This design was run with a modified .lib file in place of the original IHP SG13G2 PDK's. Gate delays, capacitances and power were changed (see the excerpt below), so these are not the results of the original IHP SG13G2. The PDK's .lef, .gds and wire RC files are unchanged.

===== src/rtl/pdec_us_buf_if.sv =====
// Handshake bundle for the partial-sum group buffer: decided-bit input channel
// and completed-group output channel towards the butterfly stage.
interface pdec_us_buf_if #(
  parameter int unsigned I_W = 4
) ();
  logic           u_vld;
  logic           u_bit;
  logic           u_sof;
  logic           u_rdy;
  logic           out_vld;
  logic           out_rdy;
  logic [I_W-1:0] out_in0;
  logic [I_W-1:0] out_in1;

  modport slave (
    input  u_vld, u_bit, u_sof, out_rdy,
    output u_rdy, out_vld, out_in0, out_in1
  );

  modport master (
    output u_vld, u_bit, u_sof, out_rdy,
    input  u_rdy, out_vld, out_in0, out_in1
  );
endinterface


===== src/rtl/pdec_us_buf.sv =====
// Collects 2*I_W decided bits into a group and presents it to the butterfly
// stage; a u_sof mid-group discards the partial group and counts the drop.
module pdec_us_buf #(
  parameter int unsigned I_W   = 4,
  parameter int unsigned CNT_W = 16
) (
  input  logic             clk,
  input  logic             rst_n,
  pdec_us_buf_if.slave     bus,
  output logic [CNT_W-1:0] drop_cnt,
  output logic             busy
);
  localparam int unsigned GrpW = 2 * I_W;
  localparam int unsigned IdxW = $clog2(GrpW) + 1;

  typedef enum logic [1:0] {StIdle, StFillA, StFillB, StHold} state_e;

  // With I_W=1 the first half is complete after index 0, so go straight to FillB.
  function automatic state_e first_state();
    if (I_W == 1) return StFillB;
    return StFillA;
  endfunction

  state_e           state_q;
  logic [IdxW-1:0]  idx_q;
  logic [GrpW-1:0]  data_q;
  logic [CNT_W-1:0] drop_q;
  logic             vld_q;
  logic             busy_q;

  logic            filling;
  logic            accept;
  logic            restart;
  logic [IdxW-1:0] wr_idx;

  assign filling    = (state_q == StFillA) || (state_q == StFillB);
  assign bus.u_rdy  = (state_q != StHold) || bus.out_rdy;
  assign accept     = bus.u_vld && bus.u_rdy;
  assign restart    = filling && bus.u_sof;
  assign wr_idx     = (filling && !bus.u_sof) ? idx_q : '0;

  always_ff @(posedge clk or negedge rst_n) begin
    if (!rst_n) begin
      state_q <= StIdle;
      idx_q   <= '0;
      data_q  <= '0;
      drop_q  <= '0;
      vld_q   <= 1'b0;
      busy_q  <= 1'b0;
    end else begin
      if (accept) begin
        for (int unsigned i = 0; i < GrpW; i++) begin
          if (wr_idx == IdxW'(i)) data_q[i] <= bus.u_bit;
        end
        idx_q <= wr_idx + IdxW'(1);
      end

      if (accept && restart && (drop_q != '1)) begin
        drop_q <= drop_q + CNT_W'(1);
      end

      unique case (state_q)
        StIdle: begin
          if (accept) begin
            state_q <= first_state();
            busy_q  <= 1'b1;
          end
        end
        StFillA: begin
          if (accept && !bus.u_sof && (idx_q == IdxW'(I_W - 1))) begin
            state_q <= StFillB;
          end
        end
        StFillB: begin
          if (accept) begin
            if (bus.u_sof) begin
              state_q <= first_state();
            end else if (idx_q == IdxW'(GrpW - 1)) begin
              state_q <= StHold;
              vld_q   <= 1'b1;
            end
          end
        end
        StHold: begin
          if (bus.out_rdy) begin
            vld_q <= 1'b0;
            if (accept) begin
              // Handoff: the bit accepted this cycle opens the next group.
              state_q <= first_state();
            end else begin
              state_q <= StIdle;
              busy_q  <= 1'b0;
              idx_q   <= '0;
            end
          end
        end
        default: state_q <= StIdle;
      endcase
    end
  end

  assign bus.out_vld = vld_q;
  assign bus.out_in0 = data_q[I_W-1:0];
  assign bus.out_in1 = data_q[GrpW-1:I_W];
  assign drop_cnt    = drop_q;
  assign busy        = busy_q;
endmodule


===== src/flat_wrapper.sv =====
// flat-port wrapper written by rule: the top's interface ports become plain ports
module pdec_us_buf_flat 
#(
  parameter int unsigned I_W   = 4,
  parameter int unsigned CNT_W = 16
)
  (clk, rst_n, drop_cnt, busy, bus_u_vld, bus_u_bit, bus_u_sof, bus_out_rdy, bus_u_rdy, bus_out_vld, bus_out_in0, bus_out_in1);
  pdec_us_buf_if #(.I_W(I_W)) bus_i ();
  input  logic clk;
  input  logic rst_n;
  output logic [CNT_W-1:0] drop_cnt;
  output logic busy;
  input wire logic [$bits(bus_i.u_vld)-1:0] bus_u_vld;
  input wire logic [$bits(bus_i.u_bit)-1:0] bus_u_bit;
  input wire logic [$bits(bus_i.u_sof)-1:0] bus_u_sof;
  input wire logic [$bits(bus_i.out_rdy)-1:0] bus_out_rdy;
  output wire logic [$bits(bus_i.u_rdy)-1:0] bus_u_rdy;
  output wire logic [$bits(bus_i.out_vld)-1:0] bus_out_vld;
  output wire logic [$bits(bus_i.out_in0)-1:0] bus_out_in0;
  output wire logic [$bits(bus_i.out_in1)-1:0] bus_out_in1;
  assign bus_i.u_vld = bus_u_vld;
  assign bus_i.u_bit = bus_u_bit;
  assign bus_i.u_sof = bus_u_sof;
  assign bus_i.out_rdy = bus_out_rdy;
  assign bus_u_rdy = bus_i.u_rdy;
  assign bus_out_vld = bus_i.out_vld;
  assign bus_out_in0 = bus_i.out_in0;
  assign bus_out_in1 = bus_i.out_in1;
  pdec_us_buf #(.I_W(I_W), .CNT_W(CNT_W)) u_core (.clk(clk), .rst_n(rst_n), .bus(bus_i), .drop_cnt(drop_cnt), .busy(busy));
endmodule

===== config.mk =====
export PLATFORM = ihp-sg13g2
export DESIGN_NAME = pdec_us_buf_flat
export DESIGN_NICKNAME = d
export VERILOG_FILES = /design/src/rtl/pdec_us_buf_if.sv /design/src/rtl/pdec_us_buf.sv /design/src/flat_wrapper.sv
export SDC_FILE = /design/constraint.sdc
export NUM_CORES = 1
export LEC_CHECK = 0
export BUFFER_PORTS_ARGS = -buffer_cell sg13g2_buf_4
export CAP_MARGIN = 10
export CORE_AREA = 24 24 101 104
export DETAILED_ROUTE_END_ITERATION = 10
export DIE_AREA = 0 0 125 128
export GPL_TIMING_DRIVEN = 0
export LIB_FILES = /design/modified/sg13g2_stdcell_typ_1p20V_25C.lib
export PLACE_DENSITY = 0.77
export SLEW_MARGIN = 20
export SYNTH_ARGS = -nofsm -noshare
export SYNTH_HDL_FRONTEND = slang
export SYNTH_SLANG_ARGS = --single-unit

===== constraint.sdc =====
create_clock -name clk -period 1.6 [get_ports clk]
set_input_delay 0.08 -clock clk [delete_from_list [all_inputs] [get_ports clk]]
set_output_delay 0.08 -clock clk [all_outputs]
set_load 0.005 [all_outputs]

===== ihp-sg13g2_excerpts/config.mk =====
# From ihp-sg13g2/config.mk (excerpt)
# A value set with ?= is a default, which the design's own settings replace.
export DONT_USE_CELLS += \
sg13g2_lgcp_1 \
sg13g2_sighold \
sg13g2_slgcp_1 \
sg13g2_dfrbp_2
export IO_PLACER_V ?= Metal2
export IO_PLACER_H ?= Metal3
export CORE_MARGIN ?= 17.5
export PLACE_DENSITY ?= 0.65
export MIN_ROUTING_LAYER    ?= Metal2
export MAX_ROUTING_LAYER    ?= Metal5

===== ihp-sg13g2_excerpts/tech.lef =====
# From ihp-sg13g2/lef/sg13g2_tech.lef (excerpt)
LAYER Metal2
  TYPE ROUTING ;
  DIRECTION VERTICAL ;
  PITCH 0.48 ;
  WIDTH 0.20 ;
END Metal2
LAYER Metal3
  TYPE ROUTING ;
  DIRECTION HORIZONTAL ;
  PITCH 0.42 ;
  WIDTH 0.20 ;
END Metal3
LAYER Metal4
  TYPE ROUTING ;
  DIRECTION VERTICAL ;
  PITCH 0.48 ;
  WIDTH 0.20 ;
END Metal4
LAYER Metal5
  TYPE ROUTING ;
  DIRECTION HORIZONTAL ;
  PITCH 0.42 ;
  WIDTH 0.20 ;
END Metal5
# From ihp-sg13g2/lef/sg13g2_stdcell.lef (excerpt)
SITE CoreSite
  CLASS CORE ;
  SIZE 0.48 BY 3.78 ;
END CoreSite

===== ihp-sg13g2_excerpts/setRC.tcl =====
# From ihp-sg13g2/setRC.tcl (excerpt)
# Resistance in kohm and capacitance in pF, per um of wire. Final timing uses extracted values instead.
set_layer_rc -layer Metal2 -resistance 2.53519E-03 -capacitance 1.69121E-04
set_layer_rc -layer Metal3 -resistance 1.54329E-03 -capacitance 1.82832E-04
set_layer_rc -layer Metal4 -resistance 6.31424E-04 -capacitance 1.66454E-04
set_layer_rc -layer Metal5 -resistance 6.84051E-04 -capacitance 8.57431E-05
set_wire_rc -signal -resistance 2.07259E-03 -capacitance 1.73072E-04
set_wire_rc -clock -resistance 2.48603E-03 -capacitance 1.44812E-04

===== ihp-sg13g2_excerpts/modified/cells.lib =====
/* Modified .lib (not the original IHP SG13G2 values) */
/* An excerpt, not the whole library; the values are the modified ones that the flow read. It holds,
   for a selection of cell families, the type with the most total area after synthesis. Some cells
   of the worst setup path after synthesis are included. Some of that path's arcs have their delay
   table, with only the index points near the path's slews and loads. Further tables are examples,
   with their first few index points only. Other cells, attributes and tables are omitted. */
/* /design/modified/sg13g2_stdcell_typ_1p20V_25C.lib (modified) */
library (sg13g2_stdcell_typ_1p20V_25C) {
  delay_model : table_lookup;
  capacitive_load_unit (1,pf);
  leakage_power_unit : "1pW";
  time_unit : "1ns";
  voltage_unit : "1V";
  nom_voltage : 1.2;
  power_lut_template (POWER_7x7ds1) {
    variable_1 : input_transition_time;
    variable_2 : total_output_net_capacitance;
  }
  lu_table_template (TIMING_DELAY_7x7ds1) {
    variable_1 : input_net_transition;
    variable_2 : total_output_net_capacitance;
  }
  power_lut_template (passive_POWER_7x1ds1) {
    variable_1 : input_transition_time;
  }
  cell (sg13g2_a21oi_1) {
    area : 9.072;
    cell_leakage_power : 163.702;
    pin (Y) {
      direction : "output";
      function : "!((A1*A2)+B1)";
      timing () {
        related_pin : "A2";
        timing_sense : negative_unate;
        timing_type : combinational;
        cell_fall (TIMING_DELAY_7x7ds1) {
          index_1 ("0.0186, 0.0966");
          index_2 ("0.001, 0.0234, 0.039");
          values ( \
            "0.0428519, 0.135478, 0.198208", \
            "0.0710747, 0.172071, 0.235322" \
          );
        }
      }
      internal_power () {
        related_pin : "B1";
        rise_power (POWER_7x7ds1) {
          index_1 ("0.0186, 0.0966");
          index_2 ("0.001, 0.0234, 0.039");
          values ( \
            "0.00143311, 0.00171904, 0.00169266", \
            "0.00139512, 0.00156001, 0.0015907" \
          );
        }
      }
    }
    pin (A1) {
      direction : "input";
      capacitance : 0.00295364;
    }
    pin (A2) {
      direction : "input";
      capacitance : 0.0029885;
    }
    pin (B1) {
      direction : "input";
      capacitance : 0.00282072;
    }
  }
  cell (sg13g2_and2_1) {
    area : 9.072;
    pin (X) {
      direction : "output";
      function : "(A*B)";
      timing () {
        related_pin : "A";
        timing_sense : positive_unate;
        timing_type : combinational;
        cell_rise (TIMING_DELAY_7x7ds1) {
          index_1 ("0.0966, 0.174, 0.3294");
          index_2 ("0.001, 0.0234, 0.039");
          values ( \
            "0.129018, 0.220401, 0.277552", \
            "0.15669, 0.249155, 0.306603", \
            "0.1958, 0.292087, 0.349213" \
          );
        }
      }
    }
    pin (A) {
      direction : "input";
      capacitance : 0.00246628;
    }
    pin (B) {
      direction : "input";
      capacitance : 0.00246004;
    }
  }
  cell (sg13g2_and4_1) {
    area : 14.5152;
    cell_leakage_power : 177.734;
    pin (X) {
      direction : "output";
      function : "(A*B*C*D)";
    }
    pin (A) {
      direction : "input";
      capacitance : 0.00229868;
    }
    pin (B) {
      direction : "input";
      capacitance : 0.00242092;
    }
    pin (C) {
      direction : "input";
      capacitance : 0.00241645;
    }
    pin (D) {
      direction : "input";
      capacitance : 0.00242418;
    }
  }
  cell (sg13g2_buf_1) {
    area : 7.2576;
    cell_leakage_power : 102.595;
    pin (X) {
      direction : "output";
      function : "A";
      timing () {
        related_pin : "A";
        timing_sense : positive_unate;
        timing_type : combinational;
        cell_rise (TIMING_DELAY_7x7ds1) {
          index_1 ("0.0186, 0.0966, 0.174");
          index_2 ("0.001, 0.0234");
          values ( \
            "0.0417488, 0.0968646", \
            "0.0696984, 0.125352", \
            "0.0871819, 0.143454" \
          );
        }
      }
    }
    pin (A) {
      direction : "input";
      capacitance : 0.00217285;
    }
  }
  cell (sg13g2_dfrbpq_1) {
    area : 48.9888;
    cell_leakage_power : 408.413;
    pin (Q) {
      direction : "output";
      function : "IQ";
      timing () {
        related_pin : "CLK";
        timing_sense : non_unate;
        timing_type : rising_edge;
        cell_rise (TIMING_DELAY_7x7ds1) {
          index_1 ("0.0186, 0.0966");
          index_2 ("0.001, 0.0234");
          values ( \
            "0.226652, 0.321256", \
            "0.28113, 0.376568" \
          );
        }
      }
    }
    pin (CLK) {
      direction : "input";
      capacitance : 0.00249271;
      internal_power () {
        rise_power (passive_POWER_7x1ds1) {
          index_1 ("0.0186, 0.0966, 0.174");
          values ( \
            "0.013919, 0.0134322, 0.0134655" \
          );
        }
      }
    }
    pin (D) {
      direction : "input";
      capacitance : 0.00127766;
    }
    pin (RESET_B) {
      direction : "input";
      capacitance : 0.00457799;
    }
    ff (IQ,IQN) {
      clear : "RESET_B'";
      clocked_on : "CLK";
      next_state : "D";
    }
  }
  cell (sg13g2_inv_1) {
    area : 5.4432;
    cell_leakage_power : 94.5048;
    pin (Y) {
      direction : "output";
      function : "!(A)";
      timing () {
        related_pin : "A";
        timing_sense : negative_unate;
        timing_type : combinational;
        cell_rise (TIMING_DELAY_7x7ds1) {
          index_1 ("0.0186, 0.0966, 0.174");
          index_2 ("0.001, 0.0234");
          values ( \
            "0.0203591, 0.0840479", \
            "0.0394351, 0.126105", \
            "0.0489647, 0.15942" \
          );
        }
      }
    }
    pin (A) {
      direction : "input";
      capacitance : 0.00295347;
    }
  }
  cell (sg13g2_mux2_1) {
    area : 18.144;
    cell_leakage_power : 194.608;
    pin (X) {
      direction : "output";
      function : "(!S*A0)+(S*A1)";
      timing () {
        related_pin : "A0";
        timing_sense : positive_unate;
        timing_type : combinational;
        cell_rise (TIMING_DELAY_7x7ds1) {
          index_1 ("0.0186, 0.0966, 0.174");
          index_2 ("0.001, 0.0234, 0.039");
          values ( \
            "0.0653205, 0.123709, 0.160411", \
            "0.0946831, 0.153347, 0.190128", \
            "0.114664, 0.174066, 0.210966" \
          );
        }
      }
      internal_power () {
        related_pin : "S";
        rise_power (POWER_7x7ds1) {
          index_1 ("0.0186, 0.0966, 0.174");
          index_2 ("0.001, 0.0234");
          values ( \
            "0.00726142, 0.0075659", \
            "0.00718834, 0.00747738", \
            "0.00716338, 0.00739578" \
          );
        }
      }
    }
    pin (A0) {
      direction : "input";
      capacitance : 0.00261372;
    }
    pin (A1) {
      direction : "input";
      capacitance : 0.00271153;
    }
    pin (S) {
      direction : "input";
      capacitance : 0.00474729;
    }
  }
  cell (sg13g2_nand2_1) {
    area : 7.2576;
    cell_leakage_power : 93.4324;
    pin (Y) {
      direction : "output";
      function : "!(A*B)";
    }
    pin (A) {
      direction : "input";
      capacitance : 0.00236646;
    }
    pin (B) {
      direction : "input";
      capacitance : 0.00244206;
    }
  }
  cell (sg13g2_nand4_1) {
    area : 10.8864;
    pin (Y) {
      direction : "output";
      function : "!(A*B*C*D)";
      timing () {
        related_pin : "D";
        timing_sense : negative_unate;
        timing_type : combinational;
        cell_fall (TIMING_DELAY_7x7ds1) {
          index_1 ("0.0186, 0.0966, 0.174");
          index_2 ("0.001, 0.0234");
          values ( \
            "0.0705129, 0.221756", \
            "0.0924749, 0.246487", \
            "0.107525, 0.266421" \
          );
        }
      }
    }
    pin (A) {
      direction : "input";
      capacitance : 0.00235424;
    }
    pin (B) {
      direction : "input";
      capacitance : 0.00246848;
    }
    pin (C) {
      direction : "input";
      capacitance : 0.00248384;
    }
    pin (D) {
      direction : "input";
      capacitance : 0.00245946;
    }
  }
  cell (sg13g2_nor2_1) {
    area : 7.2576;
    cell_leakage_power : 76.2896;
    pin (Y) {
      direction : "output";
      function : "!(A+B)";
    }
    pin (A) {
      direction : "input";
      capacitance : 0.00310149;
    }
    pin (B) {
      direction : "input";
      capacitance : 0.00297744;
    }
  }
  cell (sg13g2_nor3_2) {
    area : 16.3296;
    pin (Y) {
      direction : "output";
      function : "!(A+B+C)";
      timing () {
        related_pin : "A";
        timing_sense : negative_unate;
        timing_type : combinational;
        cell_rise (TIMING_DELAY_7x7ds1) {
          index_1 ("0.174, 0.3294");
          index_2 ("0.001, 0.0468");
          values ( \
            "0.13173, 0.38833", \
            "0.15424, 0.435364" \
          );
        }
      }
    }
    pin (A) {
      direction : "input";
      capacitance : 0.00587488;
    }
    pin (B) {
      direction : "input";
      capacitance : 0.00586684;
    }
    pin (C) {
      direction : "input";
      capacitance : 0.00568329;
    }
  }
  cell (sg13g2_o21ai_1) {
    area : 9.072;
    cell_leakage_power : 122.841;
    pin (Y) {
      direction : "output";
      function : "!((A1+A2)*B1)";
      timing () {
        related_pin : "A1";
        timing_sense : negative_unate;
        timing_type : combinational;
        cell_rise (TIMING_DELAY_7x7ds1) {
          index_1 ("0.0186, 0.0966");
          index_2 ("0.001, 0.0234, 0.039");
          values ( \
            "0.0995938, 0.333204, 0.493166", \
            "0.142069, 0.381488, 0.541871" \
          );
        }
      }
    }
    pin (A1) {
      direction : "input";
      capacitance : 0.00367499;
    }
    pin (A2) {
      direction : "input";
      capacitance : 0.00364125;
    }
    pin (B1) {
      direction : "input";
      capacitance : 0.0034985;
    }
  }
  cell (sg13g2_or2_1) {
    area : 9.072;
    cell_leakage_power : 180.385;
    pin (X) {
      direction : "output";
      function : "(A+B)";
      timing () {
        related_pin : "A";
        timing_sense : positive_unate;
        timing_type : combinational;
        cell_rise (TIMING_DELAY_7x7ds1) {
          index_1 ("0.0186, 0.0966");
          index_2 ("0.001, 0.0234");
          values ( \
            "0.079477, 0.172501", \
            "0.131878, 0.225639" \
          );
        }
      }
    }
    pin (A) {
      direction : "input";
      capacitance : 0.001975;
    }
    pin (B) {
      direction : "input";
      capacitance : 0.0018377;
    }
  }
  cell (sg13g2_xnor2_1) {
    area : 14.5152;
    cell_leakage_power : 309.68;
    pin (Y) {
      direction : "output";
      function : "!(A^B)";
      timing () {
        related_pin : "A";
        timing_sense : non_unate;
        timing_type : combinational;
        cell_rise (TIMING_DELAY_7x7ds1) {
          index_1 ("0.0186, 0.0966, 0.174");
          index_2 ("0.001, 0.0234, 0.039");
          values ( \
            "0.0505884, 0.173366, 0.257003", \
            "0.0762022, 0.203282, 0.287257", \
            "0.0921139, 0.229121, 0.313822" \
          );
        }
      }
    }
    pin (A) {
      direction : "input";
      capacitance : 0.00511583;
    }
    pin (B) {
      direction : "input";
      capacitance : 0.00463036;
    }
  }
}

The following results are with the modified .lib, not the original.
# The excerpt's cells in the synthesized netlist
synth_cells_by_type:
  columns: ["lib_cell", "count", "total_area_um2"]
  rows:
  - ["dfrbpq_1", 32, 1567.6]
  - ["mux2_1", 11, 199.6]
  - ["a21oi_1", 18, 163.3]
  - ["nand2_1", 18, 130.6]
  - ["nor2_1", 18, 130.6]
  - ["o21ai_1", 11, 99.8]
  - ["and4_1", 3, 43.5]
  - ["inv_1", 8, 43.5]
  - ["xnor2_1", 3, 43.5]
  - ["and2_1", 4, 36.3]
  - ["or2_1", 4, 36.3]
  - ["nand4_1", 3, 32.7]
  - ["nor3_2", 2, 32.7]
  - ["buf_1", 2, 14.5]
  - ["types not in the excerpt (12)", 28, 295.7]
  - ["all cells", 165, 2870.4]

# Worst setup path after synthesis, arc by arc
# Ideal clock, no wire load.
synth_launch:
  path_kind: "flip-flop to flip-flop"
  launch_clock_arrival_ns: 0.0000
synth_arcs:
  columns: ["lib_cell", "pins", "edges", "input_slew_ns", "fanout", "load_cap_pF", "arc_delay_ns"]
  rows:
  - ["dfrbpq_1", "CLK->Q", "rise->rise", 0.0000, 4, 0.0135, 0.2665]
  - ["and4_1", "C->X", "rise->rise", 0.0946, 3, 0.0074, 0.2453]
  - ["nand4_1", "D->Y", "rise->fall", 0.0741, 4, 0.0181, 0.2033]
  - ["nor3_2", "A->Y", "fall->rise", 0.2016, 3, 0.0086, 0.1788]
  - ["and2_1", "A->X", "rise->rise", 0.1219, 2, 0.0061, 0.1590]
  - ["a21oi_1", "A2->Y", "rise->fall", 0.0544, 1, 0.0013, 0.0570]
synth_path_end:
  arrival_time_ns: 1.1099
  t_required_ns: 1.4164
  setup_slack_ns: 0.3065

The following results are with the modified .lib, not the original.
==> impl_metrics.yaml <==
setup_path:
  cpPeakStageDelay_ns: 0.34
  worst-path-max-fanout: 5
  critPathSlowestCell: "dfrbpq_1"
  cp_data_required_time_ns: 1.60
  crit_family: "simple AND/OR/NAND/NOR gates"
  cp_num_buf_inv: 1
  critical_path_class: "reg -> reg"
  crit_chain: "and4_1, nand4_1, buf_2, nor3_2, nand3_1, xnor2_1"
  critPathArrivalTime_ns: 1.47
  crit_path_end_kind: "register"
  start_kind: "register"
power_and_ir_drop:
  leakage_nw: 218
  powerDensity_nw_per_um2: 795
  power.share.sequential_pct: 65.2
  p_switching_mw: 0.546
  ir_drop_mv: 3.48
  pwr-share-comb_pct: 21.1
  total_power_mw: 2.81
  intPower_mw: 2.26
  pwr-share-clk_pct: 13.7
  swShare_pct: 19.5
layout:
  nFillCells: 310
  drive_gt1_share_pct: 20.9
  fin_nets: 223
  multiInputGateArea_um2: 1240
  area_growth_pct: 23.1
  antenna_cells: 0
  layout.area.seq_um2: 1570
cts:
  cts_tree: "done"
  clkTransAtPathRegs_ns: 0.03
  cts_root_buf: "buf_4"
  cts_buffer_depth: 2
  cts_buffers: 9
  clock-sinks: 32
  clkLatencyLatePin_ns: 0.17
  cts_max_level: 3
global_route:
  grt_overflow_total: 0
  grt_max_degree: 9
  grt_pass1_wl_mm: 8.62
  antenna_found_initial: 0
  grt_pass1_vias: 1328
  grt_util_all_layers_pct: 4.98
placed_design:
  port_buffers: 32
  dp_hpwl_mm: 4.35
  place_congestion: 0.517
routing:
  ant_nets: 0
  metal4_length_um: 144
  first_pass_iters: 4
  drt_wl_total_mm: 5.59
  metal3_length_mm: 2.43
  vias_per_cell: 6.20
  routed.top_layer: "Metal4"
  drtIter0Drc: 121
  route.detailed.drc: 0
  post_drt_wl_per_cell_um: 26.0
  wl_metal2_mm: 3.01
  vias: 1332
die:
  die_area_um2: 16000
  initial_core_util_pct: 49.4
  core_area_um2: 5810
  fp.dieH_um: 128
  rows: 20
  io-pin-count: 33
  nWellTaps: 0
  die_w_um: 125
sta:
  fmax_mhz: 681
  fin_worst_skew_ns: 0.00367
  drv_slew: 0
  setup_viol: 0
  slew_headroom_pct: 85.7
  fin_tns_setup_ns: 0
  finalCritPeriodShare_pct: 91.8
  worst_pin_slew_ns: 0.360
  rsz0062_at_grt: "false"
  finalCriticalPeriod_ns: 1.47
  drv_fanout: 0
  hold_viol: 0
logic_synthesis:
  synth_cell_types: 26
  synth-seq-area-share_pct: 54.6
  avgSynthCellArea_um2: 17.4
  synth_fp_nets: 171
  ys_ff_latch: 32
  ys_warn_count: 1
  synth.cell_area_um2: 2870
  syn_inst: 165
run:
  drv_cap: 0
worst_hold_path:
  hold_path_class: "in -> reg"
run_status:
  status: "finished, final reports clean"
[synth_stat cells]
library cell / instances / area [um2]
a21o_1: 2 / 25.4
a21oi_1: 18 / 163
a221oi_1: 1 / 14.5
and2_1: 4 / 36.3
and3_1: 1 / 12.7
and4_1: 3 / 43.5
buf_1: 2 / 14.5
dfrbpq_1: 32 / 1570
inv_1: 8 / 43.5
mux2_1: 11 / 200
nand2_1: 18 / 131
nand2b_1: 4 / 36.3
nand3_1: 4 / 36.3
nand3b_1: 1 / 12.7
nand4_1: 3 / 32.7
nor2_1: 18 / 131
nor2b_1: 6 / 54.4
nor2b_2: 1 / 12.7
nor3_1: 3 / 27.2
nor3_2: 2 / 32.7
nor4_1: 2 / 21.8
o21ai_1: 11 / 99.8
or2_1: 4 / 36.3
or3_1: 1 / 12.7
xnor2_1: 3 / 43.5
xor2_1: 2 / 29.0
[cells by family (layout without fill, tap and decap cells)]
| logic type | after synthesis | count (layout) | synth area share (%) |
|---|---|---|---|
| xor+xnor | 5 | 5 | 2.53 |
| simple gates | 75 | 75 | 23.3 |
| mux | 11 | 11 | 6.95 |
| flops | 32 | 32 | 54.6 |
| compound gates | 32 | 32 | 10.6 |
| buf+inv | 10 | 60 | 2.02 |
[per-stage QoR]
stage	hold slack, ns	util (%)	cell area [um2]	cells	setup slack, ns
6_report	0.109	60.8	3530	215	0.132
5_1_grt	0.101	60.8	3530	215	0.0304
4_1_cts	0.103	60.6	3520	213	0.124
3_5_place_dp	0.289	58.3	3390	204	0.138
3_3_place_gp	0.287	57.4	3330	197	0.200
2_1_floorplan	0.212	-	2870	165	0.306
[placed cells by master, fill, tap and decap left out, drive strengths merged]
master	instances
buf	52
dfrbpq	32
nand2	18
a21oi	18
nor2	18
o21ai	11
mux2	11
inv	8
nor2b	7
nor3	5
and2	4
nand3	4
nand2b	4
or2	4
and4	3
nand4	3
xnor2	3
xor2	2
nor4	2
a21o	2
nand3b	1
and3	1
or3	1
a221oi	1
[metal layers]
| layer | global-route usage (%) | up-vias |
|---|---|---|
| Metal1 | - | 698 |
| Metal2 | 13.2 | 611 |
| Metal3 | 7.51 | 23 |
| Metal4 | 0 | 0 |
| Metal5 | 0 | - |
[state kept, by name, summed over array words and instances, names as in the netlist]
| signal | count |
|---|---|
| u_core.data_q | 8 |
| u_core.state_q | 2 |
| u_core.busy | 1 |
| u_core.drop_cnt | 16 |
| u_core.idx_q | 4 |
| u_core.bus.out_vld | 1 |
[cell type report]
type	count	share of cell area [%]
sequential	32	44.4
multi-input combinational	123	35.2
timing repair buffer	41	15.0
clock buffer	9	3.70
inverter	8	1.23
buffer	2	0.411
[power groups by stage]
stage	combinational, mW	sequential, mW	clock, mW
after floorplan	0.283	1.81	0
after global placement	0.561	1.83	0
after detailed placement	0.598	1.84	0
after CTS	0.602	1.83	0.398
after global routing	0.656	1.85	0.430
final	0.592	1.83	0.386
[repair_timing]
item | 4_1_cts | 5_1_grt
setup buffers | 0 | 2
setup endpoints to repair | 0 | 2
hold buffers | 0 | 0
endpoints found under the hold margin | 0 | 0
resized for setup | 0 | 0
[worst paths after layout]
path / start / end / slack, ns / cells after the start
min in group asynchronous: rst_n / u_core.drop_cnt[9]$_DFFE_PN0P_ / 0.25 / 2
setup / recovery: u_core.drop_cnt[0]$_DFFE_PN0P_ / u_core.drop_cnt[13]$_DFFE_PN0P_ / 0.13 / 6
setup reg to reg: u_core.drop_cnt[0]$_DFFE_PN0P_ / u_core.drop_cnt[13]$_DFFE_PN0P_ / 0.13 / 6
hold reg to reg: u_core.data_q[1]$_DFFE_PN0P_ / u_core.data_q[1]$_DFFE_PN0P_ / 0.41 / 1
hold / removal: bus_u_bit / u_core.data_q[5]$_DFFE_PN0P_ / 0.11 / 2
max in group asynchronous: rst_n / u_core.data_q[1]$_DFFE_PN0P_ / 1.03 / 3
(Power assumes the default switching activity.)
